[src/rtl/btn_pkg.sv]
// Shared types and constant helpers for the button conditioner and its per-channel logic.
// Holds the repeat-state encoding and the counter-width function used to size the debounce and repeat counters.
package btn_pkg;

    typedef enum logic [1:0] {
        IDLE   = 2'd0,
        DELAY  = 2'd1,
        REPEAT = 2'd2
    } rpt_state_e;

    // Smallest width able to hold every value 0..max_val, same as $clog2(max_val+1).
    function automatic int cnt_width(input int max_val);
        int w;
        for (w = 1; (w < 31) && ((1 << w) <= max_val); w++) begin
        end
        return w;
    endfunction

    function automatic int max_int(input int a, input int b);
        return (a > b) ? a : b;
    endfunction

endpackage

[src/rtl/btn_channel.sv]
// One button channel: synchronizer, counter debounce, registered press/release pulses and hold-to-repeat.
// Repeat logic is present only when BUTTON_CONDITIONER_AUTOREPEAT_EN is defined; otherwise action equals press.
module btn_channel
    import btn_pkg::*;
#(
    parameter int SYNC_STAGES     = 3,
    parameter int DEBOUNCE_CYCLES = 500000,
    parameter bit IDLE_LEVEL      = 1'b0,
    parameter int REPEAT_DELAY    = 25000000,
    parameter int REPEAT_PERIOD   = 5000000
) (
    input  logic clk,
    input  logic rst_n,
    input  logic btn_in,
    output logic level,
    output logic press,
    output logic release_pulse,
    output logic action,
    output logic press_next
);

    localparam int DB_W = cnt_width(DEBOUNCE_CYCLES);
    localparam logic [DB_W-1:0] DB_LAST = DB_W'(DEBOUNCE_CYCLES - 1);

    if ((SYNC_STAGES < 2) || (DEBOUNCE_CYCLES < 1) ||
        (REPEAT_DELAY < 1) || (REPEAT_PERIOD < 1)) begin : g_bad_cfg
        $error("btn_channel: parameter out of range");
    end

    logic [SYNC_STAGES-1:0] sync_q, sync_d;
    logic [DB_W-1:0]        db_cnt_q, db_cnt_d;
    logic                   level_q, level_d;
    logic                   press_q, press_d;
    logic                   release_q, release_d;
    logic                   action_q, action_d;
    logic                   norm_s;
    logic                   repeat_pulse;

    assign sync_d[0] = btn_in;
    for (genvar gi = 1; gi < SYNC_STAGES; gi++) begin : g_sync
        assign sync_d[gi] = sync_q[gi-1];
    end

    // Fold the idle polarity away so 1 always means "pressed" from here on.
    assign norm_s = sync_q[SYNC_STAGES-1] ^ IDLE_LEVEL;

    always_comb begin
        db_cnt_d  = db_cnt_q;
        level_d   = level_q;
        press_d   = 1'b0;
        release_d = 1'b0;
        if (norm_s == level_q) begin
            db_cnt_d = '0;
        end else if (db_cnt_q == DB_LAST) begin
            level_d   = norm_s;
            db_cnt_d  = '0;
            press_d   = norm_s;
            release_d = ~norm_s;
        end else begin
            db_cnt_d = db_cnt_q + DB_W'(1);
        end
    end

`ifdef BUTTON_CONDITIONER_AUTOREPEAT_EN
    localparam int RPT_W = cnt_width(max_int(REPEAT_DELAY, REPEAT_PERIOD));
    localparam logic [RPT_W-1:0] DELAY_LAST  = RPT_W'(REPEAT_DELAY - 1);
    localparam logic [RPT_W-1:0] PERIOD_LAST = RPT_W'(REPEAT_PERIOD - 1);

    rpt_state_e       rpt_state_q, rpt_state_d;
    logic [RPT_W-1:0] rpt_cnt_q, rpt_cnt_d;
    logic             rpt_pulse_d;

    // Driven by the press/release events of this same edge, so the first repeat lands REPEAT_DELAY after press.
    always_comb begin
        rpt_state_d = rpt_state_q;
        rpt_cnt_d   = rpt_cnt_q;
        rpt_pulse_d = 1'b0;
        case (rpt_state_q)
            IDLE: begin
                if (press_d) begin
                    rpt_state_d = DELAY;
                    rpt_cnt_d   = '0;
                end
            end
            DELAY: begin
                if (rpt_cnt_q == DELAY_LAST) begin
                    rpt_pulse_d = 1'b1;
                    rpt_cnt_d   = '0;
                    rpt_state_d = REPEAT;
                end else begin
                    rpt_cnt_d = rpt_cnt_q + RPT_W'(1);
                end
            end
            REPEAT: begin
                if (rpt_cnt_q == PERIOD_LAST) begin
                    rpt_pulse_d = 1'b1;
                    rpt_cnt_d   = '0;
                end else begin
                    rpt_cnt_d = rpt_cnt_q + RPT_W'(1);
                end
            end
            default: begin
                rpt_state_d = IDLE;
                rpt_cnt_d   = '0;
            end
        endcase
        // Release wins over a repeat falling due on the same edge.
        if (release_d) begin
            rpt_state_d = IDLE;
            rpt_cnt_d   = '0;
            rpt_pulse_d = 1'b0;
        end
    end

    always_ff @(posedge clk or negedge rst_n) begin
        if (!rst_n) begin
            rpt_state_q <= IDLE;
            rpt_cnt_q   <= '0;
        end else begin
            rpt_state_q <= rpt_state_d;
            rpt_cnt_q   <= rpt_cnt_d;
        end
    end

    assign repeat_pulse = rpt_pulse_d;
`else
    assign repeat_pulse = 1'b0;
`endif

    assign action_d = press_d | repeat_pulse;

    always_ff @(posedge clk or negedge rst_n) begin
        if (!rst_n) begin
            sync_q    <= {SYNC_STAGES{IDLE_LEVEL}};
            db_cnt_q  <= '0;
            level_q   <= 1'b0;
            press_q   <= 1'b0;
            release_q <= 1'b0;
            action_q  <= 1'b0;
        end else begin
            sync_q    <= sync_d;
            db_cnt_q  <= db_cnt_d;
            level_q   <= level_d;
            press_q   <= press_d;
            release_q <= release_d;
            action_q  <= action_d;
        end
    end

    assign level         = level_q;
    assign press         = press_q;
    assign release_pulse = release_q;
    assign action        = action_q;
    assign press_next    = press_d;

endmodule

[src/rtl/button_conditioner.sv]
// Multi-channel push-button front end: NUM_BTN independent btn_channel instances plus a registered any_press.
// Define BUTTON_CONDITIONER_AUTOREPEAT_EN for hold-to-repeat; the release output is release_pulse since release is reserved.
module button_conditioner
    import btn_pkg::*;
#(
    parameter int NUM_BTN         = 4,
    parameter int SYNC_STAGES     = 3,
    parameter int DEBOUNCE_CYCLES = 500000,
    parameter bit IDLE_LEVEL      = 1'b0,
    parameter int REPEAT_DELAY    = 25000000,
    parameter int REPEAT_PERIOD   = 5000000
) (
    input  logic               clk,
    input  logic               rst_n,
    input  logic [NUM_BTN-1:0] btn_in,
    output logic [NUM_BTN-1:0] level,
    output logic [NUM_BTN-1:0] press,
    output logic [NUM_BTN-1:0] release_pulse,
    output logic [NUM_BTN-1:0] action,
    output logic               any_press
);

    logic [NUM_BTN-1:0] press_next;
    logic               any_press_q, any_press_d;

    for (genvar gi = 0; gi < NUM_BTN; gi++) begin : g_ch
        btn_channel #(
            .SYNC_STAGES    (SYNC_STAGES),
            .DEBOUNCE_CYCLES(DEBOUNCE_CYCLES),
            .IDLE_LEVEL     (IDLE_LEVEL),
            .REPEAT_DELAY   (REPEAT_DELAY),
            .REPEAT_PERIOD  (REPEAT_PERIOD)
        ) u_channel (
            .clk          (clk),
            .rst_n        (rst_n),
            .btn_in       (btn_in[gi]),
            .level        (level[gi]),
            .press        (press[gi]),
            .release_pulse(release_pulse[gi]),
            .action       (action[gi]),
            .press_next   (press_next[gi])
        );
    end

    // Built from the channels' next-press terms so it rises on the same edge as press.
    assign any_press_d = |press_next;

    always_ff @(posedge clk or negedge rst_n) begin
        if (!rst_n) begin
            any_press_q <= 1'b0;
        end else begin
            any_press_q <= any_press_d;
        end
    end

    assign any_press = any_press_q;

endmodule

[config.mk]
export PLATFORM = asap7
export DESIGN_NAME = button_conditioner
export DESIGN_NICKNAME = d
export VERILOG_FILES = /design/src/rtl/btn_pkg.sv /design/src/rtl/btn_channel.sv /design/src/rtl/button_conditioner.sv
export SDC_FILE = /design/constraint.sdc
export NUM_CORES = 1
export LEC_CHECK = 0
export BUFFER_PORTS_ARGS = -buffer_cell BUFx2_ASAP7_75t_R
export CAP_MARGIN = 20
export CORE_MARGIN = 1
export CORE_UTILIZATION = 62
export CORNER = BC
export CTS_CLUSTER_DIAMETER = 30
export DETAILED_ROUTE_END_ITERATION = 8
export PLACE_DENSITY = 0.87
export SYNTH_ARGS = -nofsm -noshare
export SYNTH_HDL_FRONTEND = slang
export SYNTH_SLANG_ARGS = --single-unit
[constraint.sdc]
# times in ps, capacitances in fF
create_clock -name clk -period 534 [get_ports clk]
set_input_delay 26.7 -clock clk [delete_from_list [all_inputs] [get_ports clk]]
set_output_delay 26.7 -clock clk [all_outputs]
set_load 1 [all_outputs]
Yosys cells after proc, flatten, opt, wreduce, memory -nomap -nowiden
Cells that the tools add are included.
{"block": "totals", "input_bits": 6, "rom_bits": 0, "ramBits": 0, "latchBits": 0, "reg_bits": 101, "out_inout_bits": 17, "word_cells": 70, "n_memories": 0}
{"block": "op_classes", "n_eq_ne": 8, "div": 0, "n_reduce_logical": 5, "muxes": 24, "magnitude_cmp": 0, "n_addsub": 4, "bitwise_logic": 8, "mul": 0, "shifts": 0}
{"operator": "19-bit 2-to-1 mux", "n": 8}
{"operator": "19-bit by 1-bit adder with 19-bit output, second input constant", "n": 4}
{"operator": "19-bit == test, second input constant", "n": 4}
{"operator": "1-bit 2-to-1 mux", "n": 16}
{"operator": "1-bit inverter", "n": 8}
{"operator": "2-bit AND reduction", "n": 4}
{"operator": "1-bit == test", "n": 4}
{"operator": "4-bit OR reduction", "n": 1}

Longest topological paths before layout
Gate-level depths: netlist of run 1.
{"block": "logic_depth", "ltp_word": 4, "mapped_depth": 7, "ltp_nobuf": 5}

Modules after synthesis
A second synthesis of run 1 with hierarchy kept.
{"block": "unflattened", "cells_unflattened": 479, "hier_area_um2": 73.221}
{"module": "btn_channel at g_ch[1].u_channel ...", "cells_each": 117, "seq_area_each_um2": 9.477, "area_per_inst_um2": 18.065, "instances": 3}
{"module": "btn_channel at g_ch[0].u_channel", "cells_each": 124, "seq_area_each_um2": 9.477, "area_per_inst_um2": 18.458, "instances": 1}
{"module": "button_conditioner", "cells_each": 4, "seq_area_each_um2": 0.379, "area_per_inst_um2": 0.569, "instances": 1}

Worst setup path before layout of run 1
No wires, ideal clock.
{"block": "synth_timing", "kind": "reg2reg", "from": "reg g_ch[2].u_channel.db_cnt_q[0]", "to": "reg g_ch[2].u_channel.db_cnt_q[15]", "synth_period_minus_slack_ps": 231.2, "required_time_ps": 519.2, "path_slack_ps": 302.8, "n_path_buf": 1, "setup_ps": 14.8, "path_stages_with_launch": 7, "arrival_time_ps": 216.3, "cell_sequence": "DFFASRHQNx1 > OR5x2 > OR4x2 > BUFx3 > OR4x1 > OAI21x1 > AND3x1"}
{"block": "synth_between", "elab_chain_cells": 3, "elab_cells_between_ends": 4, "classes_between": "1 x add/sub; 1 x eq/ne; 2 x mux"}
{"item": "start, declared", "line": "btn_channel.sv:31", "text": "logic [DB_W-1:0] db_cnt_q, db_cnt_d;"}
{"item": "start signal, assigned", "line": "btn_channel.sv:142", "text": "db_cnt_q <= db_cnt_d;"}
{"item": "19-bit by 1-bit adder with 19-bit output / 19-bit == test (equally long branches)", "line": "btn_channel.sv:60, btn_channel.sv:54"}
{"item": "19-bit 2-to-1 mux *", "line": "btn_channel.sv:54", "text": "end else if (db_cnt_q == DB_LAST) begin"}
{"item": "19-bit 2-to-1 mux *", "line": "btn_channel.sv:52", "text": "if (norm_s == level_q) begin"}
{"item": "net g_ch[2].u_channel.db_cnt_d[15]", "line": "btn_channel.sv:31"}
The timed path passes the listed nets; every way through them passes the cells marked *.
A chain may end at the register's enable or synchronous reset.

Worst setup path after layout of run 1
{"block": "layout_timing", "from": "reg g_ch[3].u_channel.db_cnt_q[0]", "to": "reg g_ch[3].u_channel.db_cnt_q[17]"}
{"block": "layout_between", "elab_chain_cells": 3, "elab_cells_between_ends": 4, "classes_between": "1 x add/sub; 1 x eq/ne; 2 x mux"}
{"item": "start, declared", "line": "btn_channel.sv:31"}
{"item": "start signal, assigned", "line": "btn_channel.sv:142"}
{"item": "19-bit by 1-bit adder with 19-bit output / 19-bit == test (equally long branches)", "line": "btn_channel.sv:60, btn_channel.sv:54"}
{"item": "19-bit 2-to-1 mux *", "line": "btn_channel.sv:54"}
{"item": "19-bit 2-to-1 mux *", "line": "btn_channel.sv:52"}
{"item": "net g_ch[3].u_channel.db_cnt_d[17]", "line": "btn_channel.sv:31"}
Marked as above.

==> reports/metrics.cfg, run 1 <==
[worst_setup_path]
worstPathMaxFanout = 8
crit_arrival_ps = 289
worstPathRequired_ps = 572
critPathKind = flop to flop
cp-end-kind = flop
cp-start-kind = flop

[cts]
cts_buffers = 9
root_buffer = BUFx2
insertion_delay_ps = 52
h-tree-depth = 3
cts_resized = 0
cts_tree = done
post-cts-setup-buffer-count = 0
cts_hold_buffers = 12
cts_buffer_depth = 2
cts.reportedPaths.clkPinSlew_ps = 35
cts_sinks = 101

[sta]
setup_tns_ps = 0
skew_ps = 5.219
slew_violations = 0
rsz0062_at_grt = false
setup_viol = 0
max_freq_ghz = 3.985
period_minus_slack_ps = 250.9
period_share_pct = 46.99
setup_ws_ps = 283.1
slew-limit-headroom_pct = 57.12
finalHoldViolCount = 0
worstMarginPinSlew_ps = 137.2

[layout]
antenna_cells = 0
finalNonFillerCells = 643
n_fill_cell = 535
fin_nets = 568
synthToLayoutAreaGrowth_pct = 12.98
design_area_um2 = 78.31
drive_above_1_share_pct = 19.22

[floorplanning]
die_h_um = 12.57
num_rows = 38
core-area_um2 = 108.0
start_util_pct = 64.16
num_io_pins = 23
dieWidth_um = 12.57
die-area_um2 = 158.1

[power]
ir_drop_v = 0.003175
p_leak_nw = 32.76
swShare_pct = 33.32
p_int_mw = 0.2403
clkPwrFrac_pct = 42.9
p_per_area_mw_per_mm2 = 4602
p_sw_mw = 0.1201
p_comb_share_pct = 8.4
p_total_mw = 0.3604
p_seq_share_pct = 48.6

[synthesis]
ys_seq_area_share_pct = 55.24
synth-seq-cells = 101
synth_cell_types = 26
netlist_instances = 443
synth_area_um2 = 69.31
avgSynthCellArea_um2 = 0.1565
ys_warn_count = 1

[route]
ant_nets = 0
via_per_inst = 6.616
vias = 4254
first_pass_iters = 4
wl_mm = 1.045
drtIter0Drc = 114
drt-wirelength-per-cell_um = 1.625
drcViolationCount = 0

[grt]
grt_max_degree = 77
grt_use_total_pct = 8.455
grt_overflow = 0
grt_first_pass_wirelength_mm = 1.807
grt_pass1_vias = 3986

[placed_design]
portBuffers = 22
dp_hpwl_um = 756.8
gp_congestion = 0.5184
dpl_cell_area_um2 = 75.44
dp_cells = 613
pre_cts_ws_ps = 291.8

[hold_path]
min_path_type = input pin to flop

[run_status]
status = complete, no violations

[flow_run]
cap_violations = 0

kinds of logic (layout without fill, tap and decap cells):
kind of cell | Yosys count | count (layout) | share of synthesized area (%)
AOI/OAI and AO/OA | 30 | 30 | 4.964
xor gates and xnor gates | 22 | 22 | 5.090
buffers and inverters | 75 | 99 | 6.016
DFF | 101 | 101 | 55.24
other | 1 | 101 | 0.06310
and+or+nand+nor | 214 | 214 | 28.63
metrics by stage:
step	hold WS, ps	utilization, %
after floorplan	9.797	-
after global placement	27.77	69.82
after detailed placement	27.83	69.82
after CTS	4.387	72.12
after global routing	1.045	72.48
final	5.863	72.48
placed cells by master, fill, tap and decap left out, drive strengths merged:
cell type	instances
OR3	31
OAI21	22
AND4	17
INV	49
OR2	14
XNOR2	10
AOI21	3
XOR2	12
NAND2	43
TIEHI	101
OR5	9
OR4	23
DFFASRHQN	101
NOR2	13
OA211	1
NOR3	1
BUF	50
AND3	52
AND2	11
OA21	4
power groups by stage:
stage	Clock (mW)	Sequential, mW	Combinational [mW]
6_report	0.155	0.175	0.0303
3_5_place_dp	0	0.181	0.0268
4_1_cts	0.155	0.175	0.0287
5_1_grt	0.164	0.176	0.0322
2_1_floorplan	0	0.180	0.0196
3_3_place_gp	0	0.181	0.0265
routing by layer:
metal	vias to the layer above	GRT usage, %	wire [um]
M2	2412	18.87	372
M5	0	1.730	15
M1	1615	-	-
M6	0	0	0
M4	19	2.934	93
M7	-	0	0
M3	208	17.87	564
sequential cells by signal, indices dropped and copies added, names as in the netlist:
register,count
any_press,1
g_ch.u_channel.db_cnt_q,76
g_ch.u_channel.level,4
g_ch.u_channel.press,4
g_ch.u_channel.release_pulse,4
g_ch.u_channel.sync_q,12
Yosys cell counts:
| cell type | count | area, um^2 |
|---|---|---|
| AND2x2 | 10 | 0.8748 |
| AND2x4 | 1 | 0.1458 |
| AND3x1 | 52 | 4.549 |
| AND4x1 | 17 | 1.735 |
| AOI21x1 | 3 | 0.3499 |
| BUFx2 | 26 | 1.895 |
| BUFx3 | 3 | 0.2624 |
| DFFASRHQNx1 | 101 | 38.29 |
| INVx1 | 46 | 2.012 |
| NAND2x1 | 43 | 3.762 |
| NOR2x1 | 13 | 1.137 |
| NOR3x1 | 1 | 0.1604 |
| OA211x2 | 1 | 0.1166 |
| OA21x2 | 4 | 0.4082 |
| OAI21x1 | 22 | 2.566 |
| OR2x2 | 13 | 1.137 |
| OR2x4 | 1 | 0.1166 |
| OR3x1 | 29 | 2.537 |
| OR3x4 | 2 | 0.2624 |
| OR4x1 | 22 | 2.245 |
| OR4x2 | 1 | 0.1166 |
| OR5x1 | 8 | 0.9331 |
| OR5x2 | 1 | 0.1312 |
| TIEHIx1 | 1 | 0.04374 |
| XNOR2x2 | 10 | 1.604 |
| XOR2x2 | 12 | 1.925 |
critical path, stage by stage, from the launching register on:
cell and delay [ps]:
DFFASRHQNx1 60, OR5x1 53, OR5x1 56, OR3x1 32
OAI21x1 11, AND4x1 23
path summary, 6_finish.rpt:
kind	startpoint	to	slack, ps	depth (start not counted)
worst min-delay path	btn_in[3]	g_ch[3].u_channel.sync_q[0]$_DFF_PN0_	6	4
worst max register to register	g_ch[3].u_channel.db_cnt_q[0]$_DFF_PN0_	g_ch[3].u_channel.db_cnt_q[17]$_DFF_PN0_	283	5
worst max-delay path	g_ch[3].u_channel.db_cnt_q[0]$_DFF_PN0_	g_ch[3].u_channel.db_cnt_q[17]$_DFF_PN0_	283	5
worst min register to register	g_ch[2].u_channel.sync_q[0]$_DFF_PN0_	g_ch[2].u_channel.sync_q[1]$_DFF_PN0_	27	1
max in group asynchronous	rst_n	g_ch[1].u_channel.db_cnt_q[2]$_DFF_PN0_	400	4
min in group asynchronous	rst_n	g_ch[3].u_channel.db_cnt_q[13]$_DFF_PN0_	9	2
final cells by class:
cell class                 instances  area, um^2  area share [%]
sequential                       101       38.29           48.89
tap                               76       2.216           2.830
inverter                          46       2.012           2.569
clock inverter                     3      0.2916          0.3724
clock buffer                      13       1.312           1.676
multi-input combinational        266       26.81           34.24
timing repair buffer              37       2.960           3.780
tie                              101       4.418           5.641
No activity file was read; power rests on OpenSTA's default activity.
==> inputs of run 2 (changes only) <==
Settings changed: CORE_UTILIZATION 62 to 55, PLACE_DENSITY 0.87 to 0.82.
Clock period 534 ps to 220 ps, I/O delays scaled along.
==> run 2 against run 1 <==
Effect of this change: utilization down 5.8 points; total power rose to 2.6 times the previous value; global-route usage down 0.28 points; clock skew down 1.5 ps; non-clock buffer count up 47; design area up 5.4%; first-iteration DRC count down 1.8%; sequential power up 140%; die area up 11%; largest cell class unchanged; largest power group unchanged; highest routed layer unchanged.
==> reports/metrics.cfg, run 2 (same netlist as run 1, synthesis figures left out) <==
[run_status]
status = complete, no violations

[route]
first_pass_iters = 3  ; -1
vias = 4466  ; +5.0%
drcViolationCount = 0  ; unchanged
drtIter0Drc = 112  ; -1.8%
ant_nets = 0  ; unchanged
route.m4.wl_um = 97  ; +4.3%
via_per_inst = 6.417  ; -3.0%
drt-wirelength-per-cell_um = 1.596  ; -1.8%
wl_m2_um = 387  ; +4.0%
wl_m3_um = 609  ; +8.0%
wl_mm = 1.111  ; +6.3%

[worst_setup_path]
cp-end-kind = flop
cp_num_buf_inv = 0  ; unchanged
worstPathMaxFanout = 3  ; -5
worstPathRequired_ps = 266  ; -306 ps
cp_common_cell = OR5x1
critPathKind = flop to flop
crit_slowest_cell = DFFASRHQNx1
cp_cell_sequence = OR5x2, OR5x1, OR5x1, AND2x4, OA211x2
critPathTopFamily = simple AND/OR/NAND/NOR gates
slowest_delay_ps = 46  ; -14 ps
crit_arrival_ps = 260  ; -29 ps
cp-start-kind = flop

[layout]
post-route-util_pct = 66.69  ; -5.8 points
drive_above_1_share_pct = 25.41  ; +6.2 points
design_area_um2 = 82.52  ; +5.4%
top_register = g_ch.u_channel.db_cnt_q
antenna_cells = 0  ; unchanged
top_regs = g_ch.u_channel.db_cnt_q: 76 flops, g_ch.u_channel.sync_q: 12 flops
synthToLayoutAreaGrowth_pct = 19.06
fin_nets = 615  ; +8.3%
largest_register_ff_count = 76  ; unchanged
final_cell_mix = DFFASRHQNx1 (101), TIEHIx1 (101), AND3x1 (52)

[cts]
cts.reportedPaths.clkPinSlew_ps = 22  ; -13 ps
cts_tree = done
cts_buffer_depth = 2  ; unchanged
cts_resized = 0  ; unchanged
insertion_delay_ps = 50  ; -2 ps
h-tree-depth = 3  ; unchanged
cts_hold_buffers = 19  ; +7
root_buffer = BUFx4
cts_buffers = 9  ; unchanged
post-cts-setup-buffer-count = 0  ; unchanged
cts_sinks = 101  ; unchanged

[floorplanning]
die-area_um2 = 174.9  ; +11%
start_util_pct = 56.02  ; -8.1 points
num_io_pins = 23  ; unchanged
die_h_um = 13.23  ; +5.2%
num_rows = 41  ; +7.9%
dieWidth_um = 13.23  ; +5.2%
core-area_um2 = 123.7  ; +15%

[sta]
max_freq_ghz = 4.672  ; +17%
worstMarginPinSlew_ps = 108.3  ; -28.87 ps
period_minus_slack_ps = 214.0  ; -36.88 ps
slew-limit-headroom_pct = 66.15  ; +9.0 points
finalHoldViolCount = 0  ; unchanged
period_share_pct = 97.29  ; +50 points
skew_ps = 3.765  ; -1.453 ps
rsz0062_at_grt = false
setup_viol = 0  ; unchanged
hold_slack_ps = 5.220  ; -0.6432 ps
slew_violations = 0  ; unchanged

[grt]
grt_use_total_pct = 8.178  ; -0.28 points
grt_pass1_vias = 4207  ; +5.5%
grt_first_pass_wirelength_mm = 1.898  ; +5.0%
grt_max_degree = 31  ; -60%
grt_overflow = 0  ; unchanged

[power]
p_per_area_mw_per_mm2 = 11160  ; +140%
p_leak_nw = 38.63  ; +18%
ir_drop_v = 0.008462  ; +170%
p_total_mw = 0.9212  ; +160%

[placed_design]
dp_hpwl_um = 831.5  ; +9.9%
gp_congestion = 0.5224  ; +0.77%
dpl_cell_area_um2 = 79.26  ; +5.1%
portBuffers = 22  ; unchanged

[hold_path]
min_path_type = input pin to flop

[flow_run]
cap_violations = 0  ; unchanged

run 2: tightest hold or removal path, delay by kind of cell:
kind	cells	cell delay, ps
buffers and inverters	5	58
run 2: report_power, final:
part	switching, mW	internal (mW)	leakage [nW]
registers	0.00678	0.413	10.4
clock network	0.234	0.176	1.45
logic	0.0560	0.0342	26.8
run 2: path summary, 6_finish.rpt:
| path | start | slack (ps) | cells past startpoint | to |
|---|---|---|---|---|
| max | g_ch[2].u_channel.db_cnt_q[4]$_DFF_PN0_ | 6 | 5 | g_ch[2].u_channel.db_cnt_q[17]$_DFF_PN0_ |
| min in group asynchronous | rst_n | 11 | 5 | g_ch[1].u_channel.db_cnt_q[10]$_DFF_PN0_ |
| min | btn_in[2] | 5 | 5 | g_ch[2].u_channel.sync_q[0]$_DFF_PN0_ |
| max reg2reg | g_ch[2].u_channel.db_cnt_q[4]$_DFF_PN0_ | 6 | 5 | g_ch[2].u_channel.db_cnt_q[17]$_DFF_PN0_ |
| min reg2reg | g_ch[2].u_channel.sync_q[1]$_DFF_PN0_ | 29 | 1 | g_ch[2].u_channel.sync_q[2]$_DFF_PN0_ |
| max in group asynchronous | rst_n | 168 | 5 | g_ch[0].u_channel.db_cnt_q[16]$_DFF_PN0_ |
run 2: per-stage QoR:
step	TNS, ps	std cells	worst slack (ps)
after global placement	0	660	12.95
after CTS	0	695	5.986
final	0	696	5.966
after global routing	0	696	0.9900
after detailed placement	0	660	10.90
after floorplan	-22.49	543	-6.073
run 2: cell type report:
class	count	area (um^2)
fillers	605	41.22
flip-flops and latches	101	38.29
multi-input cells	266	26.81
repair buffers	84	6.794
tie cells	101	4.418
well taps	82	2.391
inverters	46	2.012
clock buffers	12	1.458
clock inverters	4	0.3499
run 2: per-layer routing:
| metal | vias to the layer above | part of all wire (%) | global-route usage [%] |
|---|---|---|---|
| M1 | 1709 | - | - |
| M2 | 2516 | 35 | 17.91 |
| M3 | 220 | 55 | 17.59 |
| M4 | 21 | 8.7 | 2.856 |
| M5 | 0 | 1.5 | 1.865 |
| M6 | 0 | 0 | 0 |
| M7 | - | 0 | 0 |
==> inputs of run 3 (changes only) <==
Settings changed: BUFFER_PORTS_ARGS -buffer_cell BUFx2_ASAP7_75t_R to -buffer_cell BUFx4_ASAP7_75t_R.
==> run 3 against run 2 <==
Effect of this change: design area rose by 0.80%; sequential cell count did not move; global-route usage barely moved; die area did not move; clock power fell by 3%; critical path type unchanged; critical endpoint unchanged.
==> reports/metrics.cfg, run 3 (same netlist as run 1, synthesis figures left out) <==
[run_status]
status = complete, no violations

[worst_setup_path]
startpoint = g_ch[2].u_channel.db_cnt_q[0]$_DFF_PN0_
cp-start-kind = flop
r2r-start = g_ch[2].u_channel.db_cnt_q[0]$_DFF_PN0_
worstPathRequired_ps = 266  ; about the same
worstPathMaxFanout = 4  ; +1
reg2reg_depth = 5  ; unchanged
cp-end-kind = flop
rr_endpoint = g_ch[2].u_channel.db_cnt_q[17]$_DFF_PN0_
endpoint = g_ch[2].u_channel.db_cnt_q[17]$_DFF_PN0_
crit_arrival_ps = 261  ; about the same
reg2reg_slack_ps = 5  ; about the same
critPathKind = flop to flop

[floorplanning]
dieWidth_um = 13.23  ; unchanged
core-area_um2 = 123.7  ; unchanged
start_util_pct = 56.02  ; unchanged
num_rows = 41  ; unchanged
num_io_pins = 23  ; unchanged
die_h_um = 13.23  ; unchanged
die-area_um2 = 174.9  ; unchanged

[placed_design]
gp_congestion = 0.5265  ; +0.78%
dp_hpwl_um = 803.6  ; -3.4%
portBuffers = 22  ; unchanged
dp_cells = 657  ; -0.45%
pre_cts_ws_ps = 1.660  ; -9.237 ps

[sta]
period_minus_slack_ps = 215.1  ; +1.048 ps
slew_violations = 0  ; unchanged
finalHoldViolCount = 0  ; unchanged
setup_tns_ps = 0  ; unchanged
period_share_pct = 97.76  ; +0.48 points
skew_ps = 3.659  ; -0.1067 ps
setup_viol = 0  ; unchanged
worstMarginPinSlew_ps = 139.4  ; +31.06 ps
max_freq_ghz = 4.649  ; -0.49%
setup_ws_ps = 4.918  ; -1.048 ps
slew-limit-headroom_pct = 56.44  ; -9.7 points
rsz0062_at_grt = false

[route]
drt-wirelength-per-cell_um = 1.592  ; -0.25%
via_per_inst = 6.491  ; +1.2%
vias = 4505  ; +0.87%
wl_mm = 1.105  ; -0.54%
ant_nets = 0  ; unchanged
drtIter0Drc = 123  ; +9.8%
first_pass_iters = 4  ; +1
drcViolationCount = 0  ; unchanged

[layout]
antenna_cells = 0  ; unchanged
drive_above_1_share_pct = 25.16  ; -0.24 points
top_regs = g_ch.u_channel.db_cnt_q: 76 flops, g_ch.u_channel.sync_q: 12 flops
finalNonFillerCells = 694  ; -0.29%
fin_nets = 613  ; -0.33%
final_cell_mix = DFFASRHQNx1 (101), TIEHIx1 (101), AND3x1 (52)
top_register = g_ch.u_channel.db_cnt_q
largest_register_ff_count = 76  ; unchanged
synthToLayoutAreaGrowth_pct = 20.00
n_fill_cell = 624  ; +3.1%
post-route-util_pct = 67.22  ; +0.53 points

[hold_path]
min_path_type = input pin to async pin

[grt]
m2_usage_pct = 18.66  ; +0.76 points
grt_first_pass_wirelength_mm = 1.910  ; +0.63%
grt_util_m4_pct = 1.844  ; -1.0 points
grt-busiest-layer = M2
grt_pass1_vias = 4237  ; +0.71%
grt_max_degree = 42  ; +35%
m3_usage_pct = 17.07  ; -0.52 points
grt_use_total_pct = 8.197  ; +0.019 points
grt_overflow = 0  ; unchanged

[cts]
h-tree-depth = 3  ; unchanged
cts_buffer_depth = 2  ; unchanged
cts_sinks = 101  ; unchanged
cts_resized = 0  ; unchanged
cts.reportedPaths.clkPinSlew_ps = 23  ; about the same
cts_tree = done
insertion_delay_ps = 50  ; about the same
cts_buffers = 9  ; unchanged
root_buffer = BUFx4

[power]
ir_drop_v = 0.006531  ; -23%
p_per_area_mw_per_mm2 = 10920  ; -2.1%
p_leak_nw = 39.31  ; +1.8%

[flow_run]
cap_violations = 0  ; unchanged

run 3: metrics by stage:
stage / instance area, um^2 / hold slack [ps] / total power [mW]
floorplan: 73.77 / -5.904 / 0.4849
global placement: 79.69 / 17.26 / 0.5149
detailed placement: 79.69 / 17.29 / 0.5162
CTS: 83.18 / 4.346 / 0.9129
global route: 83.18 / 1.877 / 0.9384
finish: 83.18 / 0.7045 / 0.9086
run 3: where the power goes:
group	internal [mW]	switching [mW]
clock	0.153	0.245
combinational	0.0351	0.0560
sequential	0.413	0.00673
run 3: worst max-delay path, cell delays in order (launching register included):
cell and delay, ps:
DFFASRHQNx1 46, OR5x2 44, OR5x1 35, OR5x1 41, AND2x4 19, OA211x2 26
run 3: worst min path at each step:
stage          startpoint                                 endpoint  cells after the start  slack (ps)
4_1_cts             rst_n  g_ch[1].u_channel.db_cnt_q[3]$_DFF_PN0_                      4           4
3_3_place_gp    btn_in[1]    g_ch[1].u_channel.sync_q[0]$_DFF_PN0_                      1          17
5_1_grt             rst_n  g_ch[1].u_channel.db_cnt_q[3]$_DFF_PN0_                      4           2
3_5_place_dp    btn_in[0]    g_ch[0].u_channel.sync_q[0]$_DFF_PN0_                      1          17
2_1_floorplan       rst_n                      any_press$_DFF_PN0_                      0          -6
6_report            rst_n  g_ch[1].u_channel.db_cnt_q[3]$_DFF_PN0_                      4         0.7
run 3: layout make-up:
type	instances	area, um^2	share of cell area, %
clock buffer	11	1.225	1.472
clock inverter	5	0.6998	0.8414
inverter	46	2.012	2.419
multi-input combinational	266	26.81	32.23
sequential	101	38.29	46.03
tap	82	2.391	2.875
tie	101	4.418	5.311
timing repair buffer	82	7.334	8.817
run 3: timing repair:
item | 4_1_cts | 5_1_grt
hold buffers | 19 | 0
setup buffers | 2 | 0
endpoints found under the hold margin | 42 | 0
setup endpoints to repair | 1 | 0
run 3: per-layer routing:
| metal | up-vias | routed length, um |
|---|---|---|
| M7 | - | 0 |
| M6 | 0 | 0 |
| M5 | 0 | 26 |
| M4 | 24 | 88 |
| M3 | 213 | 587 |
| M2 | 2563 | 403 |
| M1 | 1705 | - |
